File: config.mk
export PLATFORM = asap7
export DESIGN_NAME = multiway_signal_controller
export DESIGN_NICKNAME = d
export VERILOG_FILES = /design/src/rtl/signal_ctrl_pkg.sv /design/src/rtl/multiway_signal_controller_arbiter.sv /design/src/rtl/multiway_signal_controller.sv
export SDC_FILE = /design/constraint.sdc
export NUM_CORES = 1
export LEC_CHECK = 0
export ABC_AREA = 1
export BUFFER_PORTS_ARGS = -buffer_cell BUFx2_ASAP7_75t_R
export CAP_MARGIN = 20
export CORE_MARGIN = 1.5
export CORE_UTILIZATION = 25
export CORNER = BC
export CTS_CLUSTER_DIAMETER = 40
export DETAILED_ROUTE_END_ITERATION = 16
export GPL_TIMING_DRIVEN = 0
export HOLD_SLACK_MARGIN = 12.0
export SYNTH_ARGS = -nofsm -noshare
export SYNTH_HDL_FRONTEND = slang
export SYNTH_HIERARCHICAL = 1
export SYNTH_MINIMUM_KEEP_SIZE = 0
export SYNTH_SLANG_ARGS = --single-unit
File: constraint.sdc
# times in ps, capacitances in fF
create_clock -name clk -period 305 [get_ports clk]
set_input_delay 61 -clock clk [delete_from_list [all_inputs] [get_ports clk]]
set_output_delay 61 -clock clk [all_outputs]
set_load 10 [all_outputs]
File: src/rtl/signal_ctrl_pkg.sv
// signal_ctrl_pkg: shared phase encoding and lamp constants for the multiway signal controller.
package signal_ctrl_pkg;

    typedef enum logic [1:0] {
        GREEN   = 2'd0,
        YELLOW  = 2'd1,
        ALL_RED = 2'd2,
        WALK    = 2'd3
    } phase_e;

    localparam logic [2:0] LIGHT_RED = 3'b100;
    localparam logic [2:0] LIGHT_YEL = 3'b010;
    localparam logic [2:0] LIGHT_GRN = 3'b001;

endpackage

File: src/rtl/multiway_signal_controller_arbiter.sv
// rr_demand_arbiter: combinational round-robin pick of the first set demand bit after last, wrapping.
module rr_demand_arbiter #(
    parameter int NUM_DIRS = 4,
    localparam int DW = $clog2(NUM_DIRS)
) (
    input  logic [NUM_DIRS-1:0] demand,
    input  logic [DW-1:0]       last,
    output logic                found,
    output logic [DW-1:0]       next_dir
);

    // Scan from farthest to nearest so the nearest candidate after last wins.
    always_comb begin
        next_dir = last;
        for (int k = NUM_DIRS; k >= 1; k--) begin
            if (demand[(int'(last) + k) % NUM_DIRS]) next_dir = DW'((int'(last) + k) % NUM_DIRS);
        end
    end

    assign found = |demand;

endmodule

File: src/rtl/multiway_signal_controller.sv
// multiway_signal_controller: demand-driven round-robin N-way signal FSM with all-red clearance.
// Optional pedestrian walk phase compiled in with SIGNAL_CTRL_PED_EN.
module multiway_signal_controller
    import signal_ctrl_pkg::*;
#(
    parameter int NUM_DIRS   = 4,
    parameter int TIMER_W    = 8,
    parameter int GREEN_MIN  = 5,
    parameter int YELLOW_CYC = 3,
    parameter int ALLRED_CYC = 2
`ifdef SIGNAL_CTRL_PED_EN
    , parameter int WALK_CYC = 4
`endif
) (
    input  logic                        clk,
    input  logic                        reset,
    input  logic [NUM_DIRS-1:0]         car_req,
`ifdef SIGNAL_CTRL_PED_EN
    input  logic                        ped_req,
    output logic                        walk,
`endif
    output logic [3*NUM_DIRS-1:0]       light,
    output logic [$clog2(NUM_DIRS)-1:0] active_dir,
    output logic [1:0]                  phase
);

    localparam int DW = $clog2(NUM_DIRS);

    phase_e               phase_q, phase_d;
    logic [TIMER_W-1:0]   timer_q, timer_d;
    logic [DW-1:0]        dir_q, dir_d, next_dir;
    logic [NUM_DIRS-1:0]  demand_q, demand_d, dir_mask;
    logic                 found, competing;

    rr_demand_arbiter #(.NUM_DIRS(NUM_DIRS)) u_arb (
        .demand   (demand_q),
        .last     (dir_q),
        .found    (found),
        .next_dir (next_dir)
    );

    assign dir_mask = NUM_DIRS'(1) << dir_q;

`ifdef SIGNAL_CTRL_PED_EN
    logic ped_q, ped_d;
    assign competing = found | ped_q;
    assign walk      = phase_q == WALK;
`else
    assign competing = found;
`endif

    always_ff @(posedge clk or posedge reset) begin
        if (reset) begin
            phase_q  <= ALL_RED;
            timer_q  <= TIMER_W'(ALLRED_CYC - 1);
            dir_q    <= DW'(NUM_DIRS - 1);
            demand_q <= '0;
`ifdef SIGNAL_CTRL_PED_EN
            ped_q    <= 1'b0;
`endif
        end else begin
            phase_q  <= phase_d;
            timer_q  <= timer_d;
            dir_q    <= dir_d;
            demand_q <= demand_d;
`ifdef SIGNAL_CTRL_PED_EN
            ped_q    <= ped_d;
`endif
        end
    end

    always_comb begin
        phase_d  = phase_q;
        timer_d  = (timer_q == '0) ? timer_q : timer_q - 1'b1;
        dir_d    = dir_q;
        demand_d = demand_q | (car_req & ((phase_q == GREEN) ? ~dir_mask : '1));
`ifdef SIGNAL_CTRL_PED_EN
        ped_d    = ped_q | ped_req;
`endif
        case (phase_q)
            GREEN: begin
                if (timer_q == '0 && competing) begin
                    phase_d = YELLOW;
                    timer_d = TIMER_W'(YELLOW_CYC - 1);
                end
            end
            YELLOW: begin
                if (timer_q == '0) begin
                    phase_d = ALL_RED;
                    timer_d = TIMER_W'(ALLRED_CYC - 1);
                end
            end
            ALL_RED: begin
                if (timer_q == '0) begin
`ifdef SIGNAL_CTRL_PED_EN
                    if (ped_q) begin
                        phase_d = WALK;
                        timer_d = TIMER_W'(WALK_CYC - 1);
                        ped_d   = 1'b0;
                    end else
`endif
                    if (found) begin
                        phase_d            = GREEN;
                        timer_d            = TIMER_W'(GREEN_MIN - 1);
                        dir_d              = next_dir;
                        demand_d[next_dir] = 1'b0;
                    end
                end
            end
            default: begin
`ifdef SIGNAL_CTRL_PED_EN
                if (timer_q == '0) begin
                    phase_d = ALL_RED;
                    timer_d = TIMER_W'(ALLRED_CYC - 1);
                end
`else
                phase_d = ALL_RED;
                timer_d = TIMER_W'(ALLRED_CYC - 1);
`endif
            end
        endcase
    end

    always_comb begin
        for (int i = 0; i < NUM_DIRS; i++) begin
            light[3*i +: 3] = (DW'(i) != dir_q) ? LIGHT_RED :
                              (phase_q == GREEN) ? LIGHT_GRN :
                              (phase_q == YELLOW) ? LIGHT_YEL : LIGHT_RED;
        end
    end

    assign active_dir = dir_q;
    assign phase      = phase_q;

endmodule

==> impl_metrics.prom, run 1 <==
# TYPE chip_impl_metric gauge
chip_impl_metric{name="timing.final.max_slew_violations",unit=""} 0
chip_impl_metric{name="starting_density_of_the_core",unit="%"} 25.62
chip_impl_info{name="crit_type",value="flop to output port"} 1
chip_impl_metric{name="yosys.cell_types.count",unit=""} 28
chip_impl_metric{name="final.hold.worst_slack",unit="ps"} 40.13
chip_impl_metric{name="vdd.ir_drop.worst",unit="uV"} 5310
chip_impl_metric{name="power_leakage",unit="nW"} 11.78
chip_impl_info{name="unrepaired_setup_endpoints_after_global_routing",value="no"} 1
chip_impl_metric{name="placementRows",unit=""} 31
chip_impl_metric{name="cts_setup_buffers",unit=""} 0
chip_impl_metric{name="finalCritPeriodShare",unit="%"} 83.26
chip_impl_metric{name="mappedNetlistArea",unit="um2"} 18.18
chip_impl_metric{name="timing.final.setup_violations",unit=""} 0
chip_impl_metric{name="port_buffers",unit=""} 21
chip_impl_metric{name="grt.m2_usage",unit="%"} 7.678
chip_impl_metric{name="synthesis.instances",unit=""} 140
chip_impl_metric{name="global_route_track_usage_on_m4",unit="%"} 0.9212
chip_impl_metric{name="wirelength_m2",unit="um"} 139
chip_impl_metric{name="final_util",unit="%"} 31.56
chip_impl_metric{name="io-pin-count",unit=""} 22
chip_impl_metric{name="drtPass1Iterations",unit=""} 2
chip_impl_metric{name="cts_repair_resize_count",unit=""} 0
chip_impl_metric{name="critical_path_arrival",unit="ps"} 193
chip_impl_metric{name="grt_first_pass_wirelength",unit="um"} 585
chip_impl_metric{name="dr_wl_m3",unit="um"} 159
chip_impl_metric{name="gpl.final_weighted_congestion",unit=""} 0.5207
chip_impl_metric{name="deepest_level_of_the_cts_h_tree",unit=""} 1
chip_impl_metric{name="path_clk_slew",unit="ps"} 20
chip_impl_metric{name="dp.cells",unit=""} 238
chip_impl_metric{name="detail_route.vias_per_cell",unit=""} 5.212
chip_impl_metric{name="insertion_delay",unit="ps"} 32
chip_impl_metric{name="report.final.hold_viol_count",unit=""} 0
chip_impl_metric{name="cts.hold.buffers_added",unit=""} 0
chip_impl_metric{name="die_h",unit="um"} 11.53
chip_impl_metric{name="post_synthesis_register_bit_count",unit=""} 16
chip_impl_info{name="timing.critical_path.to_type",value="output port"} 1
chip_impl_metric{name="routed-via-count",unit=""} 1256
chip_impl_metric{name="route.detailed.wl_per_inst",unit="um"} 1.386
chip_impl_info{name="globalRoute.busiestLayer",value="M2"} 1
chip_impl_metric{name="timing.final.ws_setup",unit="ps"} 51.05
chip_impl_metric{name="post_route_cells_drive_above_1_share",unit="%"} 29.61
chip_impl_metric{name="slew_headroom",unit="%"} 64.79
chip_impl_metric{name="timing.critical_path.required",unit="ps"} 244
chip_impl_metric{name="totalNegativeSetupSlack",unit="ps"} 0
chip_impl_metric{name="pwr_density_cell",unit="nW/um2"} 35650
chip_impl_metric{name="placeableCoreArea",unit="um2"} 70.96
chip_impl_metric{name="grt_usage",unit="%"} 3.346
chip_impl_metric{name="max_clock_freq",unit="MHz"} 3938
chip_impl_info{name="cts-root-buf",value="BUFx2_ASAP7_75t_R"} 1
chip_impl_metric{name="chipWidth",unit="um"} 11.53
chip_impl_metric{name="detail_route.drc_violations",unit=""} 0
chip_impl_info{name="setup.worst_path.start_class",value="flop"} 1
chip_impl_metric{name="post_layout_nonfiller_instances",unit=""} 241
chip_impl_metric{name="number_of_buffers_added_by_the_clock_tree_synthesis_step",unit=""} 3
chip_impl_metric{name="finalWirelength",unit="um"} 334
chip_impl_metric{name="yosys_warnings",unit=""} 33
chip_impl_metric{name="drt.antenna.violating_nets",unit=""} 0
chip_impl_metric{name="grtUsagem3",unit="%"} 6.341
chip_impl_info{name="layout.cells.most_common",value="BUFx2_ASAP7_75t_R"} 1
chip_impl_info{name="holdCritPathClass",value="input port to flop"} 1
chip_impl_metric{name="cap_viol_max_count",unit=""} 0
chip_impl_metric{name="detailedRoute.firstIterationViolations",unit=""} 13
chip_impl_metric{name="clk_sinks",unit=""} 16
chip_impl_metric{name="overflow_left_after_global_routing",unit=""} 0
chip_impl_metric{name="number_of_diodes_added_for_antenna_fixing",unit=""} 0
chip_impl_metric{name="synth.avg_cell_area",unit="um2"} 0.1299
chip_impl_info{name="result_of_the_run",value="finished, final reports clean"} 1
chip_impl_metric{name="detailedPlacementHpwl",unit="um"} 268
chip_impl_metric{name="grt_pass1_vias",unit=""} 1244
chip_impl_metric{name="m4_length",unit="um"} 18
chip_impl_info{name="most-common-layout-cells",value="BUFx2_ASAP7_75t_R (26), INVx1_ASAP7_75t_R (20), NAND2x1_ASAP7_75t_R (18)"} 1
chip_impl_metric{name="design.die.area",unit="um2"} 132.9
chip_impl_metric{name="tightestPinTransition",unit="ps"} 112.7
chip_impl_metric{name="critPathMaxFanout",unit=""} 10
chip_impl_metric{name="fin_crit",unit="ps"} 253.9
chip_impl_metric{name="design.final.nets",unit=""} 187
chip_impl_metric{name="worst_clock_skew",unit="ps"} 2.354
chip_impl_info{name="cts_tree",value="built"} 1
chip_impl_metric{name="dp_worst_setup_slack",unit="ps"} 62.16
chip_impl_metric{name="ys_seq_area_share",unit="%"} 33.36
chip_impl_metric{name="clock_path_buffers",unit=""} 2
chip_impl_metric{name="grt_max_degree",unit=""} 17
chip_impl_metric{name="syn_to_final_growth",unit="%"} 23.18
chip_impl_metric{name="fillCellCount",unit=""} 361
## report_power, final
| group | switching, W | leakage [nW] | internal, W | total [W] |
|---|---|---|---|---|
| logic | 0.000400 | 9.79 | 0.000220 | 0.000620 |
| registers | 0.0000307 | 1.86 | 0.000110 | 0.000141 |
| clock network | 0.0000242 | 0.130 | 0.0000134 | 0.0000376 |
| total | 0.000455 | 11.8 | 0.000344 | 0.000798 |
## logic make-up (layout without fill, tap and decap cells)
logic type | after synthesis | after routing | share of synthesized area (%)
simple gates | 57 | 57 | 31.92
compound gates | 31 | 31 | 19.57
buf+inv | 29 | 53 | 9.383
flops | 16 | 16 | 33.36
xor+xnor | 6 | 6 | 5.533
other cells | 1 | 16 | 0.2406
## registers in the layout, indices dropped and copies added, names as in the netlist
signal      cells
phase           2
active_dir      2
timer_q         8
demand_q        4
## synth_stat cells
library cell / instances / share of area (%)
OR3x1_ASAP7_75t_R: 3 / 1.4
OAI21x1_ASAP7_75t_R: 7 / 4.5
NOR2x2_ASAP7_75t_R: 3 / 2.4
AOI21x1_ASAP7_75t_R: 15 / 9.6
NOR3x1_ASAP7_75t_R: 2 / 1.8
INVx1_ASAP7_75t_R: 20 / 4.8
XNOR2x1_ASAP7_75t_R: 1 / 0.96
OR4x1_ASAP7_75t_R: 4 / 2.2
INVx5_ASAP7_75t_R: 1 / 0.56
TIEHIx1_ASAP7_75t_R: 1 / 0.24
XOR2x1_ASAP7_75t_R: 2 / 1.9
NOR2x1_ASAP7_75t_R: 10 / 4.8
AND2x2_ASAP7_75t_R: 7 / 3.4
AO21x1_ASAP7_75t_R: 4 / 1.9
DFFASRHQNx1_ASAP7_75t_R: 16 / 33
NAND2x2_ASAP7_75t_R: 3 / 2.4
BUFx12f_ASAP7_75t_R: 1 / 1.4
BUFx2_ASAP7_75t_R: 2 / 0.80
INVx2_ASAP7_75t_R: 4 / 1.3
BUFx3_ASAP7_75t_R: 1 / 0.48
NAND2x1_ASAP7_75t_R: 18 / 8.7
AND3x1_ASAP7_75t_R: 5 / 2.4
NAND3x2_ASAP7_75t_R: 1 / 1.6
OA21x2_ASAP7_75t_R: 2 / 1.1
XOR2x2_ASAP7_75t_R: 3 / 2.6
AOI22x1_ASAP7_75t_R: 1 / 0.80
AND2x4_ASAP7_75t_R: 1 / 0.80
OAI22x1_ASAP7_75t_R: 2 / 1.6
## layout make-up
type / count / area, um2 / area share [%]
multi-input cells: 94 / 10.37 / 46.29
flip-flops and latches: 16 / 6.065 / 27.08
well taps: 62 / 1.808 / 8.073
repair buffers: 21 / 1.531 / 6.836
inverters: 25 / 1.210 / 5.404
tie cells: 16 / 0.6998 / 3.125
plain buffers: 4 / 0.4957 / 2.214
clock buffers: 3 / 0.2187 / 0.9766
## per-stage QoR
| stage | cell area (um2) | total power (W) |
|---|---|---|
| finish | 22.39 | 0.0007984 |
| global route | 22.39 | 0.0008345 |
| CTS | 22.39 | 0.0008050 |
| detailed placement | 22.18 | 0.0007667 |
| global placement | 22.18 | 0.0007645 |
| floorplan | 18.84 | 0.0006925 |
## worst max-delay path: stages, from the launching register on
cell and delay (ps):
DFFASRHQNx1_ASAP7_75t_R 62, INVx2_ASAP7_75t_R 27, OR4x1_ASAP7_75t_R 35, INVx1_ASAP7_75t_R 8
BUFx2_ASAP7_75t_R 26
## metal layers
metal / vias up / part of all wire [%]
M7: - / 0
M6: 0 / 0
M5: 0 / 5.1
M4: 23 / 5.4
M3: 49 / 48
M2: 685 / 42
M1: 499 / -
## worst paths after layout
kind                          startpoint          end  slack, ps  cells after the start
hold reg to reg               timer_q[7]   timer_q[7]         49                      2
setup / recovery           active_dir[1]     light[3]         51                      4
min in group asynchronous          reset  demand_q[3]         51                      2
max in group asynchronous          reset   timer_q[0]        206                      2
hold / removal                car_req[3]  demand_q[3]         40                      3
setup reg to reg           active_dir[0]  demand_q[2]         60                     11
(Power assumes the default switching activity.)
==> run 2, diff against run 1 <==
--- a/config.mk
+++ b/config.mk
@@ -5,7 +5,7 @@
 export SDC_FILE = /design/constraint.sdc
 export NUM_CORES = 1
 export LEC_CHECK = 0
-export ABC_AREA = 1
+export ABC_AREA = 0
 export BUFFER_PORTS_ARGS = -buffer_cell BUFx2_ASAP7_75t_R
 export CAP_MARGIN = 20
 export CORE_MARGIN = 1.5
==> constraint.sdc (replaced) <==
# times in ps, capacitances in fF
create_clock -name clk -period 260 [get_ports clk]
set_input_delay 52 -clock clk [delete_from_list [all_inputs] [get_ports clk]]
set_output_delay 52 -clock clk [all_outputs]
set_load 10 [all_outputs]
==> impl_metrics.prom, run 2 <==
# TYPE chip_impl_metric gauge
chip_impl_metric{name="yosys_warnings",unit=""} 33
chip_impl_info{name="layout.cells.most_common",value="BUFx2_ASAP7_75t_R"} 1
chip_impl_metric{name="reg2regPathDepth",unit=""} 6
chip_impl_metric{name="critPathMaxFanout",unit=""} 8
chip_impl_metric{name="pwr_density_cell",unit="nW/um2"} 6707
chip_impl_metric{name="path_clk_slew",unit="ps"} 21
chip_impl_metric{name="timing.final.max_slew_violations",unit=""} 0
chip_impl_info{name="reg2reg_from",value="active_dir[1]"} 1
chip_impl_metric{name="dp.cells",unit=""} 203
chip_impl_metric{name="clk_sinks",unit=""} 16
chip_impl_metric{name="finalCritPeriodShare",unit="%"} 90.58
chip_impl_info{name="ys_dominant_reg_cell",value="DFFASRHQNx1_ASAP7_75t_R"} 1
chip_impl_metric{name="synth-compound-area-share",unit="%"} 22.23
chip_impl_metric{name="power.internal",unit="W"} 0.00009358
chip_impl_info{name="result_of_the_run",value="finished, final reports clean"} 1
chip_impl_info{name="worst_setup_path_startpoint",value="phase[1]"} 1
chip_impl_metric{name="grt_usage",unit="%"} 3.353
chip_impl_metric{name="fraction_of_registers_with_async_set_or_reset_after_synthesis",unit="%"} 100.0
chip_impl_metric{name="p_switching",unit="W"} 0.00003548
chip_impl_metric{name="max_clock_freq",unit="MHz"} 4246
chip_impl_metric{name="drtPass1Iterations",unit=""} 2
chip_impl_info{name="worstHoldEndpoint",value="demand_q[2]"} 1
chip_impl_metric{name="clock_path_buffers",unit=""} 2
chip_impl_info{name="largest_register",value="timer_q"} 1
chip_impl_metric{name="detail_route.vias_per_cell",unit=""} 5.333
chip_impl_metric{name="route.detailed.wl_per_inst",unit="um"} 1.444
chip_impl_metric{name="critical_path_arrival",unit="ps"} 184
chip_impl_metric{name="detailedPlacementHpwl",unit="um"} 234.8
chip_impl_metric{name="dr_wl_m3",unit="um"} 136
chip_impl_metric{name="design.final.nets",unit=""} 158
chip_impl_info{name="cts-root-buf",value="BUFx2_ASAP7_75t_R"} 1
chip_impl_info{name="hold_path_startpoint",value="car_req[2]"} 1
chip_impl_metric{name="synthAdderAreaFrac",unit="%"} 0
chip_impl_info{name="cts_tree",value="built"} 1
chip_impl_metric{name="drt.antenna.violating_nets",unit=""} 0
chip_impl_metric{name="yosys.area_share.xor_xnor",unit="%"} 2.136
chip_impl_metric{name="port_buffers",unit=""} 21
chip_impl_metric{name="tightestPinTransition",unit="ps"} 107.5
chip_impl_metric{name="worst_hold_stages",unit=""} 4
chip_impl_metric{name="vdd.ir_drop.worst",unit="uV"} 2360
chip_impl_metric{name="ys_seq_area_share",unit="%"} 40.39
chip_impl_metric{name="largest_register_ffs",unit=""} 8
chip_impl_metric{name="die_h",unit="um"} 10.75
chip_impl_metric{name="slew_headroom",unit="%"} 66.41
chip_impl_metric{name="number_of_buffers_added_by_the_clock_tree_synthesis_step",unit=""} 3
chip_impl_metric{name="grt_first_pass_wirelength",unit="um"} 486
chip_impl_info{name="rr_endpoint",value="demand_q[3]"} 1
chip_impl_metric{name="post_route_cells_drive_above_1_share",unit="%"} 41.06
chip_impl_metric{name="insertion_delay",unit="ps"} 33
chip_impl_metric{name="post_synthesis_register_bit_count",unit=""} 16
chip_impl_metric{name="starting_density_of_the_core",unit="%"} 25.72
chip_impl_metric{name="worst-r2r-setup-slack",unit="ps"} 67
chip_impl_metric{name="yosys.area.top_type_share",unit="%"} 40.39
chip_impl_metric{name="cts.hold.buffers_added",unit=""} 0
chip_impl_info{name="timing.critical_path.to_type",value="output port"} 1
chip_impl_info{name="highest_layer",value="M5"} 1
chip_impl_metric{name="yosys.cell_types.count",unit=""} 29
chip_impl_metric{name="detail_route.drc_violations",unit=""} 0
chip_impl_metric{name="placeableCoreArea",unit="um2"} 58.38
chip_impl_metric{name="synth.avg_cell_area",unit="um2"} 0.1353
chip_impl_metric{name="number_of_diodes_added_for_antenna_fixing",unit=""} 0
chip_impl_info{name="synth.cells.most_frequent",value="INVx1_ASAP7_75t_R (20), DFFASRHQNx1_ASAP7_75t_R (16), OA21x2_ASAP7_75t_R (12)"} 1
chip_impl_metric{name="power_leakage",unit="nW"} 11.24
chip_impl_info{name="post_synth_main_area_contributors",value="DFFASRHQNx1_ASAP7_75t_R (40%), OA21x2_ASAP7_75t_R (8.2%), INVx1_ASAP7_75t_R (5.8%)"} 1
chip_impl_metric{name="netSwitchingFraction",unit="%"} 27.49
chip_impl_info{name="unrepaired_setup_endpoints_after_global_routing",value="no"} 1
chip_impl_metric{name="overflow_left_after_global_routing",unit=""} 0
chip_impl_metric{name="wirelength_m2",unit="um"} 133
chip_impl_metric{name="deepest_level_of_the_cts_h_tree",unit=""} 1
chip_impl_metric{name="share_comb_of_total_power",unit="%"} 5.2
chip_impl_metric{name="timing.critical_path.required",unit="ps"} 208
chip_impl_metric{name="cts_setup_buffers",unit=""} 0
chip_impl_info{name="synth.largest_area_cell",value="DFFASRHQNx1_ASAP7_75t_R"} 1
chip_impl_metric{name="power.share.sequential",unit="%"} 45.6
chip_impl_metric{name="syn_to_final_growth",unit="%"} 28.16
chip_impl_metric{name="synth_simple_gate_area_share",unit="%"} 25.05
chip_impl_metric{name="totalNegativeSetupSlack",unit="ps"} 0
chip_impl_metric{name="gpl.final_weighted_congestion",unit=""} 0.4879
chip_impl_info{name="holdCritPathClass",value="input port to flop"} 1
chip_impl_metric{name="grt_max_degree",unit=""} 17
chip_impl_info{name="yosys.cell_count.top_type",value="INVx1_ASAP7_75t_R"} 1
chip_impl_metric{name="synthesis.instances",unit=""} 111
chip_impl_metric{name="fin_crit",unit="ps"} 235.5
chip_impl_metric{name="design.die.area",unit="um2"} 115.6
chip_impl_metric{name="routed-via-count",unit=""} 1104
chip_impl_metric{name="clock_network_fraction_of_total_power",unit="%"} 49.2
chip_impl_metric{name="timing.final.setup_violations",unit=""} 0
chip_impl_metric{name="worst_clock_skew",unit="ps"} 2.217
chip_impl_info{name="crit_type",value="flop to output port"} 1
chip_impl_metric{name="report.final.hold_viol_count",unit=""} 0
chip_impl_metric{name="io-pin-count",unit=""} 22
chip_impl_info{name="setup.worst_path.start_class",value="flop"} 1
chip_impl_metric{name="grt_pass1_vias",unit=""} 1026
chip_impl_info{name="reg_top3",value="timer_q (8), demand_q (4)"} 1
chip_impl_info{name="most-common-layout-cells",value="BUFx2_ASAP7_75t_R (26), INVx1_ASAP7_75t_R (19), DFFASRHQNx1_ASAP7_75t_R (16), TIEHIx1_ASAP7_75t_R (16), OA21x2_ASAP7_75t_R (12)"} 1
chip_impl_metric{name="detailedRoute.firstIterationViolations",unit=""} 28
chip_impl_metric{name="finalWirelength",unit="um"} 299
chip_impl_metric{name="chipWidth",unit="um"} 10.75
chip_impl_info{name="largest_family_of_logic_cells_by_synthesized_area",value="simple AND/OR/NAND/NOR gates"} 1
chip_impl_metric{name="cts_repair_resize_count",unit=""} 0
chip_impl_metric{name="mappedNetlistArea",unit="um2"} 15.02
chip_impl_metric{name="post_layout_nonfiller_instances",unit=""} 207
chip_impl_metric{name="cap_viol_max_count",unit=""} 0
chip_impl_metric{name="m4_length",unit="um"} 20
chip_impl_metric{name="placementRows",unit=""} 28
run 2: changes by cell type after synthesis, moves of 3 or more:
cell	change
INVx2_ASAP7_75t_R	-4
NOR2x2_ASAP7_75t_R	-3
AOI21x1_ASAP7_75t_R	-10
XOR2x2_ASAP7_75t_R	-3
NAND2x1_ASAP7_75t_R	-16
OA21x2_ASAP7_75t_R	+10
OAI21x1_ASAP7_75t_R	-5
AND4x1_ASAP7_75t_R	+4
run 2: power groups by stage:
stage	Sequential (W)	Clock, W	Combinational, W
3_5_place_dp	0.0000608	0	0.00000673
4_1_cts	0.0000588	0.0000656	0.00000677
2_1_floorplan	0.0000608	0	0.00000462
5_1_grt	0.0000588	0.0000683	0.00000722
3_3_place_gp	0.0000608	0	0.00000674
6_report	0.0000589	0.0000634	0.00000675
run 2: worst max path at each step:
stage	end	slack, ps	cells past startpoint
floorplan	light[7]	14	3
global placement	light[1]	64	4
detailed placement	light[9]	63	6
CTS	light[9]	24	6
global route	light[1]	17	4
finish	light[9]	24	6
run 2: worst max-delay path, stage by stage, from the launching register on:
cell and delay [ps]:
DFFASRHQNx1_ASAP7_75t_R 44, BUFx4f_ASAP7_75t_R 20, INVx6_ASAP7_75t_R 8, OR3x1_ASAP7_75t_R 22, BUFx2_ASAP7_75t_R 18, NOR2x1_ASAP7_75t_R 8
BUFx2_ASAP7_75t_R 27
run 2: per-stage QoR:
stage / instance area (um2) / utilization (%) / total power, W / setup WS, ps / hold slack, ps
after floorplan: 15.69 / - / 0.00006544 / 14.21 / 39.26
after global routing: 19.25 / 32.97 / 0.0001344 / 17.02 / 38.98
after global placement: 18.85 / 32.29 / 0.00006757 / 63.60 / 41.89
final: 19.25 / 32.97 / 0.0001291 / 24.49 / 39.80
after detailed placement: 18.85 / 32.29 / 0.00006757 / 63.19 / 41.53
after CTS: 19.25 / 32.97 / 0.0001312 / 23.52 / 39.00
run 2: cell type report:
class | instances | area, um2
Tie cell | 16 | 0.6998
Sequential cell | 16 | 6.065
Buffer | 5 | 0.4957
Fill cell | 315 | 39.13
Timing Repair Buffer | 21 | 1.531
Multi-Input combinational cell | 68 | 7.421
Tap cell | 56 | 1.633
Inverter | 21 | 1.006
Clock buffer | 4 | 0.3937
run 2: per-layer routing:
metal / vias up / track usage, %
M7: - / 0
M6: 0 / 0
M5: 0 / 0.9594
M4: 8 / 1.569
M3: 41 / 6.144
M2: 619 / 7.734
M1: 436 / -
run 2: cell families after synthesis:
family,Yosys count
buffers and inverters,26
other,1
AOI/OAI and AO/OA,30
and+or+nand+nor,36
DFF,16
xor gates and xnor gates,2
==> run 3, diff against run 2 <==
--- a/config.mk
+++ b/config.mk
@@ -8,13 +8,15 @@
 export ABC_AREA = 0
 export BUFFER_PORTS_ARGS = -buffer_cell BUFx2_ASAP7_75t_R
 export CAP_MARGIN = 20
-export CORE_MARGIN = 1.5
-export CORE_UTILIZATION = 25
+export CORE_MARGIN = 1
+export CORE_UTILIZATION = 57
 export CORNER = BC
+export CTS_BUF_LIST = BUFx8_ASAP7_75t_R
 export CTS_CLUSTER_DIAMETER = 40
 export DETAILED_ROUTE_END_ITERATION = 16
 export GPL_TIMING_DRIVEN = 0
 export HOLD_SLACK_MARGIN = 12.0
+export PLACE_DENSITY = 0.83
 export SYNTH_ARGS = -nofsm -noshare
 export SYNTH_HDL_FRONTEND = slang
 export SYNTH_HIERARCHICAL = 1
==> impl_metrics.prom, run 3 (synthesis gave the netlist of run 2 again) <==
# TYPE chip_impl_metric gauge
chip_impl_metric{name="post_layout_nonfiller_instances",unit=""} 187
chip_impl_info{name="unrepaired_setup_endpoints_after_global_routing",value="no"} 1
chip_impl_metric{name="grt_max_degree",unit=""} 17
chip_impl_metric{name="deepest_level_of_the_cts_h_tree",unit=""} 1
chip_impl_metric{name="placementRows",unit=""} 18
chip_impl_metric{name="cts.hold.buffers_added",unit=""} 0
chip_impl_metric{name="detail_route.vias_per_cell",unit=""} 6.155
chip_impl_metric{name="drtPass1Iterations",unit=""} 2
chip_impl_metric{name="port_buffers",unit=""} 21
chip_impl_info{name="cts_tree",value="built"} 1
chip_impl_metric{name="grt_usage",unit="%"} 7.814
chip_impl_metric{name="die_h",unit="um"} 7.132
chip_impl_metric{name="grt_first_pass_wirelength",unit="um"} 486
chip_impl_metric{name="totalNegativeSetupSlack",unit="ps"} 0
chip_impl_metric{name="cts_repair_resize_count",unit=""} 0
chip_impl_metric{name="fillCellCount",unit=""} 118
chip_impl_metric{name="pwr_density_cell",unit="nW/um2"} 8876
chip_impl_metric{name="io-pin-count",unit=""} 22
chip_impl_metric{name="overflow_left_after_global_routing",unit=""} 0
chip_impl_metric{name="drt.antenna.violating_nets",unit=""} 0
chip_impl_info{name="cts-root-buf",value="BUFx8_ASAP7_75t_R"} 1
chip_impl_metric{name="syn_to_final_growth",unit="%"} 26.31
chip_impl_metric{name="largest_register_ffs",unit=""} 8
chip_impl_metric{name="max_clock_freq",unit="MHz"} 4272
chip_impl_metric{name="placed_area",unit="um2"} 18.27
chip_impl_metric{name="worst-r2r-setup-slack",unit="ps"} 68
chip_impl_metric{name="vdd.ir_drop.worst",unit="uV"} 5159
chip_impl_metric{name="worst_clock_skew",unit="ps"} 1.229
chip_impl_info{name="crit_type",value="flop to output port"} 1
chip_impl_metric{name="slew_headroom",unit="%"} 66.73
chip_impl_info{name="setup.worst_path.start_class",value="flop"} 1
chip_impl_info{name="holdCritPathClass",value="input port to flop"} 1
chip_impl_metric{name="detailedPlacementHpwl",unit="um"} 232.8
chip_impl_metric{name="route.detailed.wl_per_inst",unit="um"} 1.631
chip_impl_metric{name="gpl.final_weighted_congestion",unit=""} 0.4882
chip_impl_metric{name="grt_pass1_vias",unit=""} 1064
chip_impl_info{name="most-common-layout-cells",value="BUFx2_ASAP7_75t_R (23), INVx1_ASAP7_75t_R (19), DFFASRHQNx1_ASAP7_75t_R (16), TIEHIx1_ASAP7_75t_R (16), OA21x2_ASAP7_75t_R (12)"} 1
chip_impl_metric{name="tightestPinTransition",unit="ps"} 106.5
chip_impl_metric{name="placeableCoreArea",unit="um2"} 24.67
chip_impl_metric{name="cts_setup_buffers",unit=""} 0
chip_impl_metric{name="chipWidth",unit="um"} 7.132
chip_impl_metric{name="path_clk_slew",unit="ps"} 10
chip_impl_metric{name="worst_hold_stages",unit=""} 4
chip_impl_metric{name="number_of_buffers_added_by_the_clock_tree_synthesis_step",unit=""} 3
chip_impl_metric{name="final.hold.worst_slack",unit="ps"} 40.46
chip_impl_info{name="layout.cells.most_common",value="BUFx2_ASAP7_75t_R"} 1
chip_impl_metric{name="critical_path_arrival",unit="ps"} 182
chip_impl_metric{name="timing.final.max_slew_violations",unit=""} 0
chip_impl_metric{name="power_leakage",unit="nW"} 11.56
chip_impl_metric{name="reg2regPathDepth",unit=""} 7
chip_impl_metric{name="design.final.nets",unit=""} 158
chip_impl_info{name="timing.critical_path.to_type",value="output port"} 1
chip_impl_info{name="largest_register",value="timer_q"} 1
chip_impl_metric{name="detail_route.drc_violations",unit=""} 0
chip_impl_metric{name="detailedRoute.firstIterationViolations",unit=""} 44
chip_impl_metric{name="final_area",unit="um2"} 18.97
chip_impl_metric{name="fin_crit",unit="ps"} 234.1
chip_impl_metric{name="critPathMaxFanout",unit=""} 10
chip_impl_metric{name="timing.final.setup_violations",unit=""} 0
chip_impl_metric{name="insertion_delay",unit="ps"} 34
chip_impl_metric{name="number_of_diodes_added_for_antenna_fixing",unit=""} 0
chip_impl_metric{name="dp.cells",unit=""} 183
chip_impl_metric{name="finalWirelength",unit="um"} 305
chip_impl_metric{name="cap_viol_max_count",unit=""} 0
chip_impl_metric{name="starting_density_of_the_core",unit="%"} 60.87
chip_impl_metric{name="timing.critical_path.required",unit="ps"} 208
chip_impl_metric{name="clock_path_buffers",unit=""} 2
chip_impl_metric{name="design.die.area",unit="um2"} 50.87
chip_impl_metric{name="post_route_cells_drive_above_1_share",unit="%"} 41.06
chip_impl_metric{name="routed-via-count",unit=""} 1151
chip_impl_metric{name="finalCritPeriodShare",unit="%"} 90.04
chip_impl_info{name="result_of_the_run",value="finished, final reports clean"} 1
chip_impl_info{name="reg_top3",value="timer_q (8), demand_q (4)"} 1
chip_impl_metric{name="report.final.hold_viol_count",unit=""} 0
chip_impl_metric{name="clk_sinks",unit=""} 16
chip_impl_metric{name="final_util",unit="%"} 76.89
## run 3: path summary, 6_finish.rpt
path / endpoint / startpoint
worst min register to register: timer_q[7] / timer_q[7]
worst max register to register: active_dir[1] / active_dir[1]
worst min-delay path: demand_q[2] / car_req[2]
min in group asynchronous: demand_q[0] / reset
max in group asynchronous: timer_q[0] / reset
worst max-delay path: phase[0] / phase[0]
## run 3: where the power goes
part             total, W  switching (W)  internal, W
Clock            0.000102      0.0000327    0.0000694
Combinational  0.00000676     0.00000491   0.00000184
Sequential      0.0000596   0.0000000166    0.0000595
Total            0.000168      0.0000376     0.000131
## run 3: final cells by class
type,instances,area [um2],share of cell area (%)
multi-input cells,68,7.421,39.12
tie cells,16,0.6998,3.689
inverters,21,1.006,5.304
well taps,36,1.050,5.534
plain buffers,5,0.4957,2.613
clock buffers,4,0.6998,3.689
flip-flops and latches,16,6.065,31.98
repair buffers,21,1.531,8.071
## run 3: worst max-delay path, cell delays in order, from the launching register on
cell,delay (ps)
DFFASRHQNx1_ASAP7_75t_R,44
BUFx3_ASAP7_75t_R,24
INVx1_ASAP7_75t_R,30
BUFx2_ASAP7_75t_R,21
BUFx2_ASAP7_75t_R,25
## run 3: stage by stage
stage | setup slack, ps | power [W]
floorplan | 14.21 | 0.00006544
global placement | 65.75 | 0.00006745
detailed placement | 65.01 | 0.00006750
CTS | 28.16 | 0.0001689
global route | 22.73 | 0.0001731
finish | 25.90 | 0.0001684
## run 3: routing by layer
metal	wire length [um]	track usage [%]	share of wire, %	vias up
M1	-	-	-	436
M2	108	17.06	35	609
M3	142	14.53	47	91
M4	37	3.557	12	15
M5	16	3.466	5.2	0
M6	0	0	0	0
M7	0	0	0	-
